## src/rtl/fifo_burst_writer.sv

```systemverilog
// Burst producer for the async FIFO write port: reserves space for a whole burst, then streams it.
// Optional macro BURST_WR_TIMEOUT_EN adds a bounded wait for FIFO space (tmo_err).
module fifo_burst_writer #(
  parameter int DATA_WIDTH  = 32,
  parameter int CNT_WIDTH   = 6,
  parameter int LEN_WIDTH   = 8,
  parameter int TIMEOUT_CYC = 1024
) (
  input  logic                  wr_clk,
  input  logic                  wr_rst_n,
  input  logic                  burst_req,
  input  logic [LEN_WIDTH-1:0]  burst_len,
  output logic                  burst_ack,
  output logic                  burst_done,
  output logic                  len_err,
  output logic                  tmo_err,
  output logic                  busy,
  input  logic [DATA_WIDTH-1:0] s_data,
  input  logic                  s_valid,
  output logic                  s_ready,
  input  logic                  fifo_full,
  input  logic [CNT_WIDTH-1:0]  wr_data_count,
  output logic                  fifo_wr_en,
  output logic [DATA_WIDTH-1:0] fifo_wr_data,
  output logic                  ovf_err
);

  localparam int DEPTH = 2 ** (CNT_WIDTH - 1);
  localparam int CMP_W = CNT_WIDTH + LEN_WIDTH;

  typedef enum logic [1:0] {IDLE, WAIT_SPACE, BURST} state_t;

  state_t               state, state_nxt;
  logic [LEN_WIDTH-1:0] len_reg, beat_cnt;
  logic [CNT_WIDTH-1:0] free;
  logic                 space_ok, len_bad, last_beat, tmo_hit;

  // wr_data_count lags the real occupancy, so this never overstates free space
  assign free      = CNT_WIDTH'(DEPTH) - wr_data_count;
  assign space_ok  = {{LEN_WIDTH{1'b0}}, free} >= {{CNT_WIDTH{1'b0}}, len_reg};
  assign len_bad   = {{CNT_WIDTH{1'b0}}, burst_len} > CMP_W'(DEPTH);
  assign last_beat = fifo_wr_en && (beat_cnt == LEN_WIDTH'(1));

`ifdef BURST_WR_TIMEOUT_EN
  localparam int TW = $clog2(TIMEOUT_CYC + 1);
  logic [TW-1:0] wait_cnt;

  // Counter sits at zero outside WAIT_SPACE, so entry always starts a fresh count
  always_ff @(posedge wr_clk or negedge wr_rst_n) begin
    if (!wr_rst_n)                wait_cnt <= '0;
    else if (state != WAIT_SPACE) wait_cnt <= '0;
    else                          wait_cnt <= wait_cnt + 1'b1;
  end

  assign tmo_hit = (state == WAIT_SPACE) && !space_ok && (wait_cnt == TW'(TIMEOUT_CYC - 1));

  always_ff @(posedge wr_clk or negedge wr_rst_n) begin
    if (!wr_rst_n) tmo_err <= 1'b0;
    else           tmo_err <= tmo_hit;
  end
`else
  assign tmo_hit = 1'b0;
  assign tmo_err = 1'b0;
`endif

  always_ff @(posedge wr_clk or negedge wr_rst_n) begin
    if (!wr_rst_n) state <= IDLE;
    else           state <= state_nxt;
  end

  always_comb begin
    state_nxt = state;
    case (state)
      IDLE:       if (burst_req && !len_bad) state_nxt = WAIT_SPACE;
      WAIT_SPACE: begin
        if (space_ok)     state_nxt = (len_reg == '0) ? IDLE : BURST;
        else if (tmo_hit) state_nxt = IDLE;
      end
      BURST:      if (last_beat) state_nxt = IDLE;
      default:    state_nxt = IDLE;
    endcase
  end

  always_comb begin
    busy         = (state != IDLE);
    s_ready      = (state == BURST) && !fifo_full;
    fifo_wr_en   = s_ready && s_valid;
    fifo_wr_data = s_data;
  end

  always_ff @(posedge wr_clk or negedge wr_rst_n) begin
    if (!wr_rst_n) begin
      len_reg    <= '0;
      beat_cnt   <= '0;
      burst_ack  <= 1'b0;
      burst_done <= 1'b0;
      len_err    <= 1'b0;
      ovf_err    <= 1'b0;
    end else begin
      burst_ack  <= (state == WAIT_SPACE) && space_ok;
      burst_done <= ((state == WAIT_SPACE) && space_ok && (len_reg == '0)) ||
                    ((state == BURST) && last_beat);
      len_err    <= (state == IDLE) && burst_req && len_bad;
      if ((state == IDLE) && burst_req)
        len_reg <= burst_len;
      if ((state == WAIT_SPACE) && space_ok)
        beat_cnt <= len_reg;
      else if ((state == BURST) && fifo_wr_en)
        beat_cnt <= beat_cnt - 1'b1;
      // Unreachable with a correct FIFO: a granted burst has its space reserved
      if ((state == BURST) && s_valid && fifo_full)
        ovf_err <= 1'b1;
    end
  end

endmodule

```

## config.mk

```make
export PLATFORM = asap7
export DESIGN_NAME = fifo_burst_writer
export DESIGN_NICKNAME = d
export VERILOG_FILES = /design/src/rtl/fifo_burst_writer.sv
export SDC_FILE = /design/constraint.sdc
export NUM_CORES = 1
export LEC_CHECK = 0
export ABC_AREA = 1
export BUFFER_PORTS_ARGS = -buffer_cell BUFx4_ASAP7_75t_R
export CAP_MARGIN = 20
export CORE_MARGIN = 0.75
export CORE_UTILIZATION = 50
export CORNER = WC
export DETAILED_ROUTE_END_ITERATION = 10
export GPL_TIMING_DRIVEN = 0
export MAX_ROUTING_LAYER = M5
export PLACE_DENSITY = 0.79
export SLEW_MARGIN = 15
export SYNTH_ARGS = -nofsm -noshare
export SYNTH_HDL_FRONTEND = slang
export SYNTH_SLANG_ARGS = --single-unit
export TNS_END_PERCENT = 1
```

## constraint.sdc

```tcl
# times in ps, capacitances in fF
create_clock -name wr_clk -period 1000 [get_ports wr_clk]
set_clock_uncertainty 20 [all_clocks]
set_input_delay 100 -clock wr_clk [delete_from_list [all_inputs] [get_ports wr_clk]]
set_output_delay 100 -clock wr_clk [all_outputs]
set_load 2 [all_outputs]
```

Word level (Yosys, flattened, before mapping)
Index checks and enable logic that the tools add are counted.
- logic and storage cells: 44
- output and inout port bits: 40
- flip-flop bits (word level): 22
- $add $sub $neg: 2
- equality and inequality tests: 6
- muxes and demuxes: 7
- order comparisons: 2
- reduce and logical (&&, ||, !) cells: 20
- operator list (kind ; count):
    $mux W8 ; 2
    $logic_and A1 B1 Y1 ; 12
    $eq A8 B1 Y1 const B ; 1
    $ge A6 B8 Y1 ; 1
    $gt A8 B6 Y1 const B ; 1
    $logic_not A8 Y1 ; 1
    $mux W2 ; 4
    $sub A8 B1 Y8 const B ; 1
    $ne A2 B2 Y1 const B ; 3
    $pmux W2 S3 ; 1
    $sub A6 B6 Y6 const A ; 1
    $reduce_bool A2 Y1 ; 2
    $reduce_and A3 Y1 ; 1
    $eq A2 B1 Y1 const B ; 1
    $eq A2 B2 Y1 const B ; 1
    $logic_not A1 Y1 ; 2
    $logic_not A2 Y1 ; 1
    $logic_or A1 B1 Y1 ; 1

Logic depth before layout (Yosys ltp)
Gate-level depths: netlist of the first run.
- word-level depth: 6
- depth in mapped cells: 13
- gate-level depth less buffers: 12

Worst setup path before layout of the first run
OpenSTA, ideal clock, no wires.
- path type: in2reg
- from: in wr_data_count[0]
- to: reg beat_cnt[1]
- required time: 944.5 ps
- stages on the path: 12
- arrival: 418.3 ps
- library setup time: 35.5 ps
- slack: 526.2 ps
- path through: NOR2x2 AND2x4 AOI21x1 NOR2x2 NOR2x2 INVx2 AOI21x1 OAI21x1 BUFx12f NAND2x2 NAND2x2 NAND2x2
- longest elaborated chain between the ends: 4
- elaborated cells on any way between the ends: 5
- ends and longest elaborated chain (what ; line ; RTL):
    start, declared ; 22 ; input logic [CNT_WIDTH-1:0] wr_data_count,
    $sub A6 B6 Y6 * ; 39 ; assign free = CNT_WIDTH'(DEPTH) - wr_data_count;
    $ge A6 B8 Y1 * ; 40 ; assign space_ok = {{LEN_WIDTH{1'b0}}, free} >= {{CNT_WIDTH{1'b0}}, len_reg};
    $logic_and A1 B1 Y1 * ; 106 ; if ((state == WAIT_SPACE) && space_ok)
    $mux W8 / $reduce_bool A2 Y1 (equally long branches) ; - ;
    end signal, assigned ; 107 ; beat_cnt <= len_reg;
    end signal, assigned ; 109 ; beat_cnt <= beat_cnt - 1'b1;
    end, declared ; 34 ; logic [LEN_WIDTH-1:0] len_reg, beat_cnt;
Every way passes the cells marked *; elsewhere a longest branch is shown, timed or not.
A chain may end at the register's enable or synchronous reset.

Worst setup path in the final report of the first run
- from: reg state[1]
- to: out fifo_wr_en
- longest elaborated chain between the ends: 3
- ends and longest elaborated chain (what ; line ; RTL):
    start, declared ; 33 ; state_t state, state_nxt;
    start signal, assigned ; 68 ; else state <= state_nxt;
    $eq A2 B2 Y1 ; 86 ; s_ready = (state == BURST) && !fifo_full;
    $logic_and A1 B1 Y1 ; 86 ;
    $logic_and A1 B1 Y1 ; 87 ; fifo_wr_en = s_ready && s_valid;
    end, declared ; 23 ; output logic fifo_wr_en,
Every way passes these cells.

==> results of run 1 <==
[power by group]
| group | internal (W) | switching [W] |
|---|---|---|
| sequential | 0.0000315 | 0.00000669 |
| clock | 0.00000279 | 0.00000640 |
| combinational | 0.0000352 | 0.0000406 |
| total | 0.0000695 | 0.0000537 |
[critical path, cell delays in order, from the launching register on]
cell and delay [ps]:
DFFASRHQNx1 110, INVx1 33, AND2x2 43, AND3x1 41, BUFx6f 35, BUFx4 41
[cells in the mapped netlist, types with 3 or more instances]
| master | number |
|---|---|
| NOR2x1 | 23 |
| OAI21x1 | 14 |
| NOR2x2 | 6 |
| AOI21x1 | 16 |
| AND2x2 | 7 |
| AO21x1 | 13 |
| NAND2x1 | 25 |
| INVx1 | 27 |
| OA21x2 | 3 |
| DFFASRHQNx1 | 22 |
| NAND3x1 | 8 |
| INVx2 | 3 |
| XOR2x2 | 3 |
| BUFx2 | 36 |
| NAND2x2 | 11 |
| AND3x1 | 4 |
[kinds of logic (layout without fill, tap and decap cells)]
kind of cell / after synthesis / in the layout / share of synthesized area (%)
other: 2 / 23 / 0.2984
flip-flops: 22 / 22 / 28.44
AO/OA/AOI/OAI: 47 / 47 / 17.35
buffers and inverters: 73 / 133 / 17.65
AND/OR/NAND/NOR: 94 / 94 / 34.61
XOR/XNOR: 3 / 3 / 1.641
[layout make-up]
cell class                 count  area [µm²]
sequential                    22       8.340
tap                           56       1.633
multi-input combinational    144       15.72
fill                         350       19.68
tie                           23       1.006
clock inverter                 1     0.07290
clock buffer                   3      0.2187
inverter                      31       1.443
timing repair buffer          56       5.715
buffer                        42       3.732
[placed cells by master, fill, tap and decap left out, types with 6 or more instances in the layout]
master	n
NOR2x2	6
AOI21x1	16
AND2x2	7
OAI21x1	14
BUFx2	39
NOR2x1	23
NAND3x1	8
NAND2x2	11
TIEHIx1	22
NAND2x1	25
AO21x1	13
INVx1	27
DFFASRHQNx1	22
BUFx4	56
[how the worst max path moves through the flow]
| stage | startpoint | endpoint | slack [ps] | cells after the start |
|---|---|---|---|---|
| after floorplan | wr_data_count[0] | beat_cnt[1]$_DFFE_PN0P_ | 526 | 12 |
| after global placement | wr_data_count[0] | beat_cnt[2]$_DFFE_PN0P_ | 471 | 12 |
| after detailed placement | wr_data_count[0] | beat_cnt[2]$_DFFE_PN0P_ | 469 | 12 |
| after CTS | state[1]$_DFFE_PN0P_ | fifo_wr_en | 502 | 5 |
| after global routing | state[1]$_DFFE_PN0P_ | fifo_wr_en | 485 | 5 |
| final | state[1]$_DFFE_PN0P_ | fifo_wr_en | 503 | 5 |
[stage by stage]
stage / total power [W] / hold slack (ps)
after floorplan: 0.0001020 / 51.75
after global placement: 0.0001145 / 78.81
after detailed placement: 0.0001154 / 80.57
after CTS: 0.0001244 / 6.220
after global routing: 0.0001298 / 1.206
final: 0.0001236 / 6.910
[metal layers]
| metal | track usage [%] | vias up | part of all wire, % |
|---|---|---|---|
| M6 | - | 0 | 0 |
| M3 | 15.50 | 121 | 49 |
| M4 | 1.390 | 61 | 5.4 |
| M1 | - | 858 | - |
| M7 | - | - | 0 |
| M2 | 15.96 | 1058 | 36 |
| M5 | 4.372 | 0 | 8.5 |
==> out/results.ini, run 1 <==
[place]
place.gp.congestion=0.5690
placed_cells=374
portBuffers=56
placed_cell_area_um2=37.59
pre_cts_ws_ps=468.9
hpwlAfterDp_um=423.2

[floorplan]
rows=28
coreArea_um2=57.56
num_io_pins=91
die-area_um2=83.85
start_util_pct=50.94
die_height_um=9.157
die_w_um=9.157

[route]
antenna_left=0
wl_m4_um=26
drt_pass1_iterations=2
totalWireLength_um=483
drt_iter0_drc=21
wl_m2_um=176
vias_per_cell=5.550
wl_per_cell_um=1.278
m3_length_um=239
drcViolationCount=0
vias=2098

[worst_setup_path]
endpoint_kind=output pin
reg2reg_from=len_reg[0]$_DFFE_PN0P_
worstPathMaxFanout=8
ff2ff_setup_slack_ps=537
criticalPathCategory=reg2out
rr_endpoint=beat_cnt[2]$_DFFE_PN0P_
worstSetupStartpointType=register
worstPathRequired_ps=880
arrival_ps=377
rr_worst_depth=10

[synth]
avgSynthCellArea_um2=0.1217
yosys-top-cells-area=DFFASRHQNx1, BUFx2, NAND2x1
ys_types=31
ys_seq_elements=22
syn_area_um2=29.32
synth_top_area_cell=DFFASRHQNx1
yosysSeqAreaShare_pct=28.44
yosysWarnings=1
async_flop_share_pct=100.0
synth_top_cell_area_share_pct=28.44
synth_ff_type=DFFASRHQNx1
synthCells=241

[grt]
grtUsageTotal_pct=9.935
grt_pass1_wl_um=872
overflow=0
grt_max_degree=23
grt_pass1_vias=2136

[clocking]
insertion_delay_ps=73
cts_hold_buffers=0
ctsRootBufferMaster=BUFx2
clkSinkCount=22
htreeDepth=1
cts_resized=0
clk_pin_slew_ps=62
cts_tree=built
postCtsSetupRepairBufs=0
cts_buffers=3
cts.path.max_buffers=2

[finish]
drive_gt1_share_pct=43.48
fin_cells=378
area_growth_pct=29.19
final_area_um2=37.88
fin_util_pct=65.81
nets=374
diodes=0

[sta]
final_max_slew_viol_count=0
tightest_slew_ps=128.5
min_period_ps=496.9
setup_slack_ps=503.1
setup_viol=0
max_slew_margin_pct=59.85
tns_ps=0
fin_crit_sh_pct=49.69
hold_violations=0
rsz0062_at_grt=no
fmax_mhz=2012

[outcome]
outcome=completed

[min_path]
hold_path.class=in2async

[power_and_ir_drop]
power.density_nw_per_um2=3264
ir_drop_mv=0.9472
p_leak_nw=407.5

[run]
drv_cap=0

(Power assumes the default switching activity.)
==> inputs of run 2 (changes only) <==
--- a/config.mk
+++ b/config.mk
@@ -9,12 +9,12 @@
 export BUFFER_PORTS_ARGS = -buffer_cell BUFx4_ASAP7_75t_R
 export CAP_MARGIN = 20
 export CORE_MARGIN = 0.75
-export CORE_UTILIZATION = 50
+export CORE_UTILIZATION = 46
 export CORNER = WC
 export DETAILED_ROUTE_END_ITERATION = 10
 export GPL_TIMING_DRIVEN = 0
 export MAX_ROUTING_LAYER = M5
-export PLACE_DENSITY = 0.79
+export PLACE_DENSITY = 0.76
 export SLEW_MARGIN = 15
 export SYNTH_ARGS = -nofsm -noshare
 export SYNTH_HDL_FRONTEND = slang
==> constraint.sdc (replaced) <==
# times in ps, capacitances in fF
create_clock -name wr_clk -period 400 [get_ports wr_clk]
set_clock_uncertainty 20 [all_clocks]
set_input_delay 40 -clock wr_clk [delete_from_list [all_inputs] [get_ports wr_clk]]
set_output_delay 40 -clock wr_clk [all_outputs]
set_load 2 [all_outputs]
==> run 2 against run 1 <==
Effect of this change: the flow now finishes with violations (setup timing); cell count is 6.6% higher; clock power grew to 2.5 times the previous value; via count is 2.4% higher; sequential power is 150% higher; sequential share of layout area is 1.3 points lower; register-to-register slack worse by 580 ps; highest routed layer unchanged.
==> out/results.ini, run 2 (synthesis results as in run 1) <==
[outcome]
outcome=complete, but fails checks
violations=setup timing

[sta]
final_max_slew_viol_count=0
fmax_mhz=2241
hold_violations=0
rsz0062_at_grt=yes
fin_crit_sh_pct=111.6
tightest_slew_ps=147.4
min_period_ps=446.2
max_slew_margin_pct=53.93
setup_viol=11
setup_slack_ps=-46.24

[power_and_ir_drop]
p_leak_nw=444.5
power_switching_w=0.0001417
ir_drop_mv=2.025
swShare_pct=43.04
power_frac_comb_pct=64.1
pwr-share-seq_pct=28.8
power.density_nw_per_um2=8175
p_clk_share_pct=7.0
internal_power_w=0.0001870

[grt]
m4_usage_pct=2.254
busiest_layer=M3
m2_usage_pct=14.92
m3_usage_pct=16.36
grtUsageTotal_pct=9.851
grt_max_degree=23
grt_pass1_wl_um=897
overflow=0
grt_pass1_vias=2291

[worst_setup_path]
worstPathRequired_ps=428
rr_worst_depth=8
worstPathMaxFanout=4
worstSetupStartpointType=register
startpoint=beat_cnt[1]$_DFFE_PN0P_
reg2reg_from=beat_cnt[1]$_DFFE_PN0P_
criticalPathCategory=reg2reg
endpoint_kind=register
arrival_ps=474
rr_endpoint=beat_cnt[7]$_DFFE_PN0P_
ff2ff_setup_slack_ps=-46

[min_path]
holdCritStartpoint=s_valid
whs_path_depth=3
holdPathEnd=ovf_err$_DFFE_PN0P_
hold_path.class=in2reg

[clocking]
cts.path.max_buffers=2
clk_pin_slew_ps=61
clkSinkCount=22
ctsRootBufferMaster=BUFx2
htreeDepth=1
cts_buffers=3
insertion_delay_ps=72
cts_tree=built

[finish]
layout.cells.most_common_list=BUFx2, BUFx4, NAND2x1
final_area_um2=40.26
nFillCells=341
nets=397
drive_gt1_share_pct=49.28
area_growth_pct=37.30
diodes=0
final_common_cell=BUFx2

[floorplan]
die_w_um=9.483
start_util_pct=47.17
rows=29
die-area_um2=89.93
coreArea_um2=62.15
num_io_pins=91
die_height_um=9.483

[route]
totalWireLength_um=512
drt_pass1_iterations=2
antenna_left=0
drcViolationCount=0
vias=2149
vias_per_cell=5.333
drt_iter0_drc=28
wl_per_cell_um=1.270

[run]
drv_cap=0

[place]
placed_cell_area_um2=37.65
pre_cts_ws_ps=-72.62
place.gp.congestion=0.5719
hpwlAfterDp_um=429.1
portBuffers=56

-- run 2: per-layer routing --
metal	wire length, µm	vias up	share of wire, %
M1	-	902	-
M2	179	1078	35
M3	254	122	50
M4	39	47	7.6
M5	39	0	7.6
M6	0	0	0
M7	0	-	0
-- run 2: power groups by stage --
| stage | clock, W | sequential (W) | combinational [W] |
|---|---|---|---|
| after floorplan | 0 | 0.0000948 | 0.000159 |
| after CTS | 0.0000233 | 0.0000952 | 0.000208 |
| final | 0.0000232 | 0.0000949 | 0.000211 |
| after detailed placement | 0 | 0.0000973 | 0.000190 |
| after global placement | 0 | 0.0000969 | 0.000189 |
| after global routing | 0.0000247 | 0.0000964 | 0.000223 |
-- run 2: repair_timing --
item / in CTS / in global routing
pin swaps: 7 / 2
gates resized for setup: 15 / 2
endpoints found under the setup margin: 11 / 12
gates cloned: 1 / 0
hold buffers: 10 / 1
hold endpoints to repair: 32 / 1
setup buffers: 9 / 2
-- run 2: through the flow --
step | utilization, % | hold WS, ps | setup TNS, ps | total power, W | std cells
after floorplan | - | -8.248 | -225.7 | 0.0002542 | 262
final | 64.77 | 4.253 | -328.1 | 0.0003291 | 403
after detailed placement | 60.57 | 40.43 | -598.1 | 0.0002877 | 376
after CTS | 64.27 | 0.5327 | -376.5 | 0.0003270 | 400
after global placement | 60.57 | 40.45 | -571.3 | 0.0002857 | 376
after global routing | 64.77 | 0.4872 | -527.8 | 0.0003445 | 403
-- run 2: how the worst max path moves through the flow --
stage,endpoint
after floorplan,beat_cnt[7]$_DFFE_PN0P_
after global placement,beat_cnt[1]$_DFFE_PN0P_
after detailed placement,beat_cnt[4]$_DFFE_PN0P_
after CTS,beat_cnt[2]$_DFFE_PN0P_
after global routing,beat_cnt[4]$_DFFE_PN0P_
final,beat_cnt[7]$_DFFE_PN0P_
-- run 2: critical path: stages, from the launching register on --
cell and delay [ps]:
DFFASRHQNx1 111, NAND2x1 47, NOR2x1 35, NAND2x1 38, NOR2x1 36, AND2x2 45, AND3x1 31, XOR2x2 43
NOR2x1 15
-- run 2: area by class of cell --
cell class | instances | area, µm² | area share (%)
Buffer | 42 | 3.732 | 9.272
Clock buffer | 3 | 0.2187 | 0.5433
Clock inverter | 1 | 0.07290 | 0.1811
Inverter | 31 | 1.545 | 3.839
Multi-Input combinational cell | 144 | 16.10 | 39.99
Sequential cell | 22 | 8.340 | 20.72
Tap cell | 58 | 1.691 | 4.201
Tie cell | 23 | 1.006 | 2.499
Timing Repair Buffer | 79 | 7.552 | 18.76
==> inputs of run 3 (changes only) <==
--- a/config.mk
+++ b/config.mk
@@ -5,16 +5,16 @@
 export SDC_FILE = /design/constraint.sdc
 export NUM_CORES = 1
 export LEC_CHECK = 0
-export ABC_AREA = 1
+export ABC_AREA = 0
 export BUFFER_PORTS_ARGS = -buffer_cell BUFx4_ASAP7_75t_R
 export CAP_MARGIN = 20
 export CORE_MARGIN = 0.75
-export CORE_UTILIZATION = 46
+export CORE_UTILIZATION = 42
 export CORNER = WC
 export DETAILED_ROUTE_END_ITERATION = 10
 export GPL_TIMING_DRIVEN = 0
 export MAX_ROUTING_LAYER = M5
-export PLACE_DENSITY = 0.76
+export PLACE_DENSITY = 0.74
 export SLEW_MARGIN = 15
 export SYNTH_ARGS = -nofsm -noshare
 export SYNTH_HDL_FRONTEND = slang
==> run 3 against run 2 <==
Effect of this change: the run still ends with setup timing unresolved; power fell by 13%; critical path depth is 1 lower; non-clock buffer count fell by 5; fmax is 1.5% lower; synthesized area is 21% lower; sequential share of layout area grew 4.1 points; cell count is 17% lower; cell area shrank 16%; critical path type unchanged; largest power group unchanged; sequential power rose by 7%; combinational power is 24% lower; largest cell class unchanged; clock-buffer cell count unchanged.
==> out/results.ini, run 3 <==
[route]
totalWireLength_um=444
drt_iter0_drc=61
vias_per_cell=5.631
drcViolationCount=0
drt_pass1_iterations=3
antenna_left=0
vias=1892
wl_per_cell_um=1.321

[finish]
nFillCells=304
fin_cells=336
drive_gt1_share_pct=58.16
nets=334
layout.cells.most_common_list=BUFx2, BUFx4, DFFASRHQNx1, TIEHIx1, INVx1
diodes=0
area_growth_pct=44.95

[grt]
grtUsageTotal_pct=9.248
overflow=0
grt_pass1_wl_um=743
grt_pass1_vias=1909
grt_max_degree=23

[floorplan]
die_height_um=8.936
coreArea_um2=53.93
start_util_pct=43.07
die_w_um=8.936
num_io_pins=91
die-area_um2=79.85
rows=27

[min_path]
holdCritStartpoint=burst_len[5]
hold_path.class=in2reg

[power_and_ir_drop]
ir_drop_mv=2.240
p_leak_nw=381.7
power.density_nw_per_um2=8466

[place]
pre_cts_ws_ps=-170.9
place.gp.congestion=0.6195
hpwlAfterDp_um=360
portBuffers=56
placed_cells=312

[sta]
max_slew_margin_pct=55.49
min_period_ps=452.8
hold_violations=0
fin_crit_sh_pct=113.2
fmax_mhz=2208
setup_viol=12
tns_ps=-543.5
setup_slack_ps=-52.84
tightest_slew_ps=142.4
rsz0062_at_grt=yes
final_max_slew_viol_count=0

[synth]
synth_top_area_cell=DFFASRHQNx1
synth_ff_type=DFFASRHQNx1
yosysWarnings=1
yosys-top-cells-area=DFFASRHQNx1, BUFx2, XNOR2x2
synth_top_cell_area_share_pct=35.91
ys_seq_elements=22
yosysSeqAreaShare_pct=35.91
ys_types=35
synthCells=181
synth_most_common_cell=BUFx2
synth_common_cells=BUFx2, DFFASRHQNx1, INVx1
syn_area_um2=23.23
async_flop_share_pct=100.0
avgSynthCellArea_um2=0.1283

[worst_setup_path]
critPathSlowestCell=DFFASRHQNx1
path_cells=XNOR2x2 > OR2x2 > AO221x2 > AOI211x1 > BUFx3 > OR3x1 > OA21x2
worstPathMaxFanout=6
endpoint_kind=register
criticalPathCategory=reg2reg
startpoint=len_reg[4]$_DFFE_PN0P_
arrival_ps=478
max_stage_delay_ps=104
reg2reg_from=len_reg[4]$_DFFE_PN0P_
worstPathRequired_ps=425
worstSetupStartpointType=register

[outcome]
violations=setup timing
outcome=complete, but fails checks

[clocking]
insertion_delay_ps=72
cts_tree=built
cts.path.max_buffers=2
ctsRootBufferMaster=BUFx2
htreeDepth=1
cts_buffers=3
clk_pin_slew_ps=62
clkSinkCount=22

[run]
drv_cap=0

## run 3: cell count changes after synthesis, moves of 5 or more
cell / previous run / this run
OAI21x1: 14 / 3
NAND2x1: 25 / 5
AND5x1: 0 / 6
NOR2x1: 23 / 7
AND2x2: 7 / 12
XNOR2x2: 0 / 9
OR3x1: 1 / 8
NAND3x1: 8 / 1
NAND2x2: 11 / 0
NOR2x2: 6 / 1
AOI21x1: 16 / 0
INVx1: 27 / 16
## run 3: worst paths after layout
path,depth (start not counted),endpoint,slack (ps)
max reg2reg,7,beat_cnt[3]$_DFFE_PN0P_,-53
max,7,beat_cnt[3]$_DFFE_PN0P_,-53
min,3,len_reg[5]$_DFFE_PN0P_,5
max in group asynchronous,3,len_reg[2]$_DFFE_PN0P_,306
min reg2reg,2,ovf_err$_DFFE_PN0P_,77
min in group asynchronous,3,ovf_err$_DFFE_PN0P_,9
## run 3: routing by layer
layer / part of all wire [%] / global-route usage, % / wire length, µm / vias up
M1: - / - / - / 759
M7: 0 / - / 0 / -
M5: 7.2 / 2.919 / 32 / 0
M4: 9.5 / 2.733 / 42 / 55
M3: 51 / 15.16 / 225 / 132
M2: 32 / 13.78 / 144 / 946
M6: 0 / - / 0 / 0
## run 3: logic make-up (layout without fill, tap and decap cells)
group | after synthesis | in the layout | synth area share [%]
and+or+nand+nor | 58 | 58 | 24.48
buffers and inverters | 57 | 137 | 16.38
AOI/OAI and AO/OA | 29 | 29 | 13.81
DFF | 22 | 22 | 35.91
xor gates and xnor gates | 13 | 13 | 9.040
other | 2 | 23 | 0.3766
## run 3: per-stage QoR
step	hold slack (ps)	cell area, µm²	utilization [%]	total power (W)
2_1_floorplan	-8.248	24.16	-	0.0002184
3_3_place_gp	40.70	31.45	58.31	0.0002483
3_5_place_dp	40.76	31.45	58.31	0.0002495
4_1_cts	2.738	33.30	61.75	0.0002813
5_1_grt	0.1455	33.67	62.42	0.0002975
6_report	5.003	33.67	62.42	0.0002850
## run 3: final cells by class
class	count	area [µm²]	area share (%)
Multi-Input combinational cell	100	11.07	32.87
Inverter	17	0.8165	2.425
Tie cell	23	1.006	2.988
Clock inverter	1	0.07290	0.2165
Clock buffer	3	0.2187	0.6496
Buffer	37	2.960	8.792
Tap cell	54	1.575	4.677
Timing Repair Buffer	79	7.611	22.61
Sequential cell	22	8.340	24.77
## run 3: critical path, delay by kind of cell (launching register included)
family / cells / cell delay (ps)
xor gates and xnor gates: 1 / 63
and+or+nand+nor: 2 / 61
AOI/OAI and AO/OA: 3 / 130
DFF: 1 / 104
buffers and inverters: 1 / 47
## run 3: timing repair
action | 4_1_cts | 5_1_grt
resized for setup | 10 | 7
endpoints found under the setup margin | 13 | 16
pin swaps | 10 | 9
hold endpoints to repair | 31 | 1
setup buffers | 9 | 2
hold buffers | 11 | 1
## run 3: where the power goes
part | internal [W] | switching (W)
logic | 0.0000951 | 0.0000651
registers | 0.0000808 | 0.0000208
clock network | 0.00000697 | 0.0000159
total | 0.000183 | 0.000102
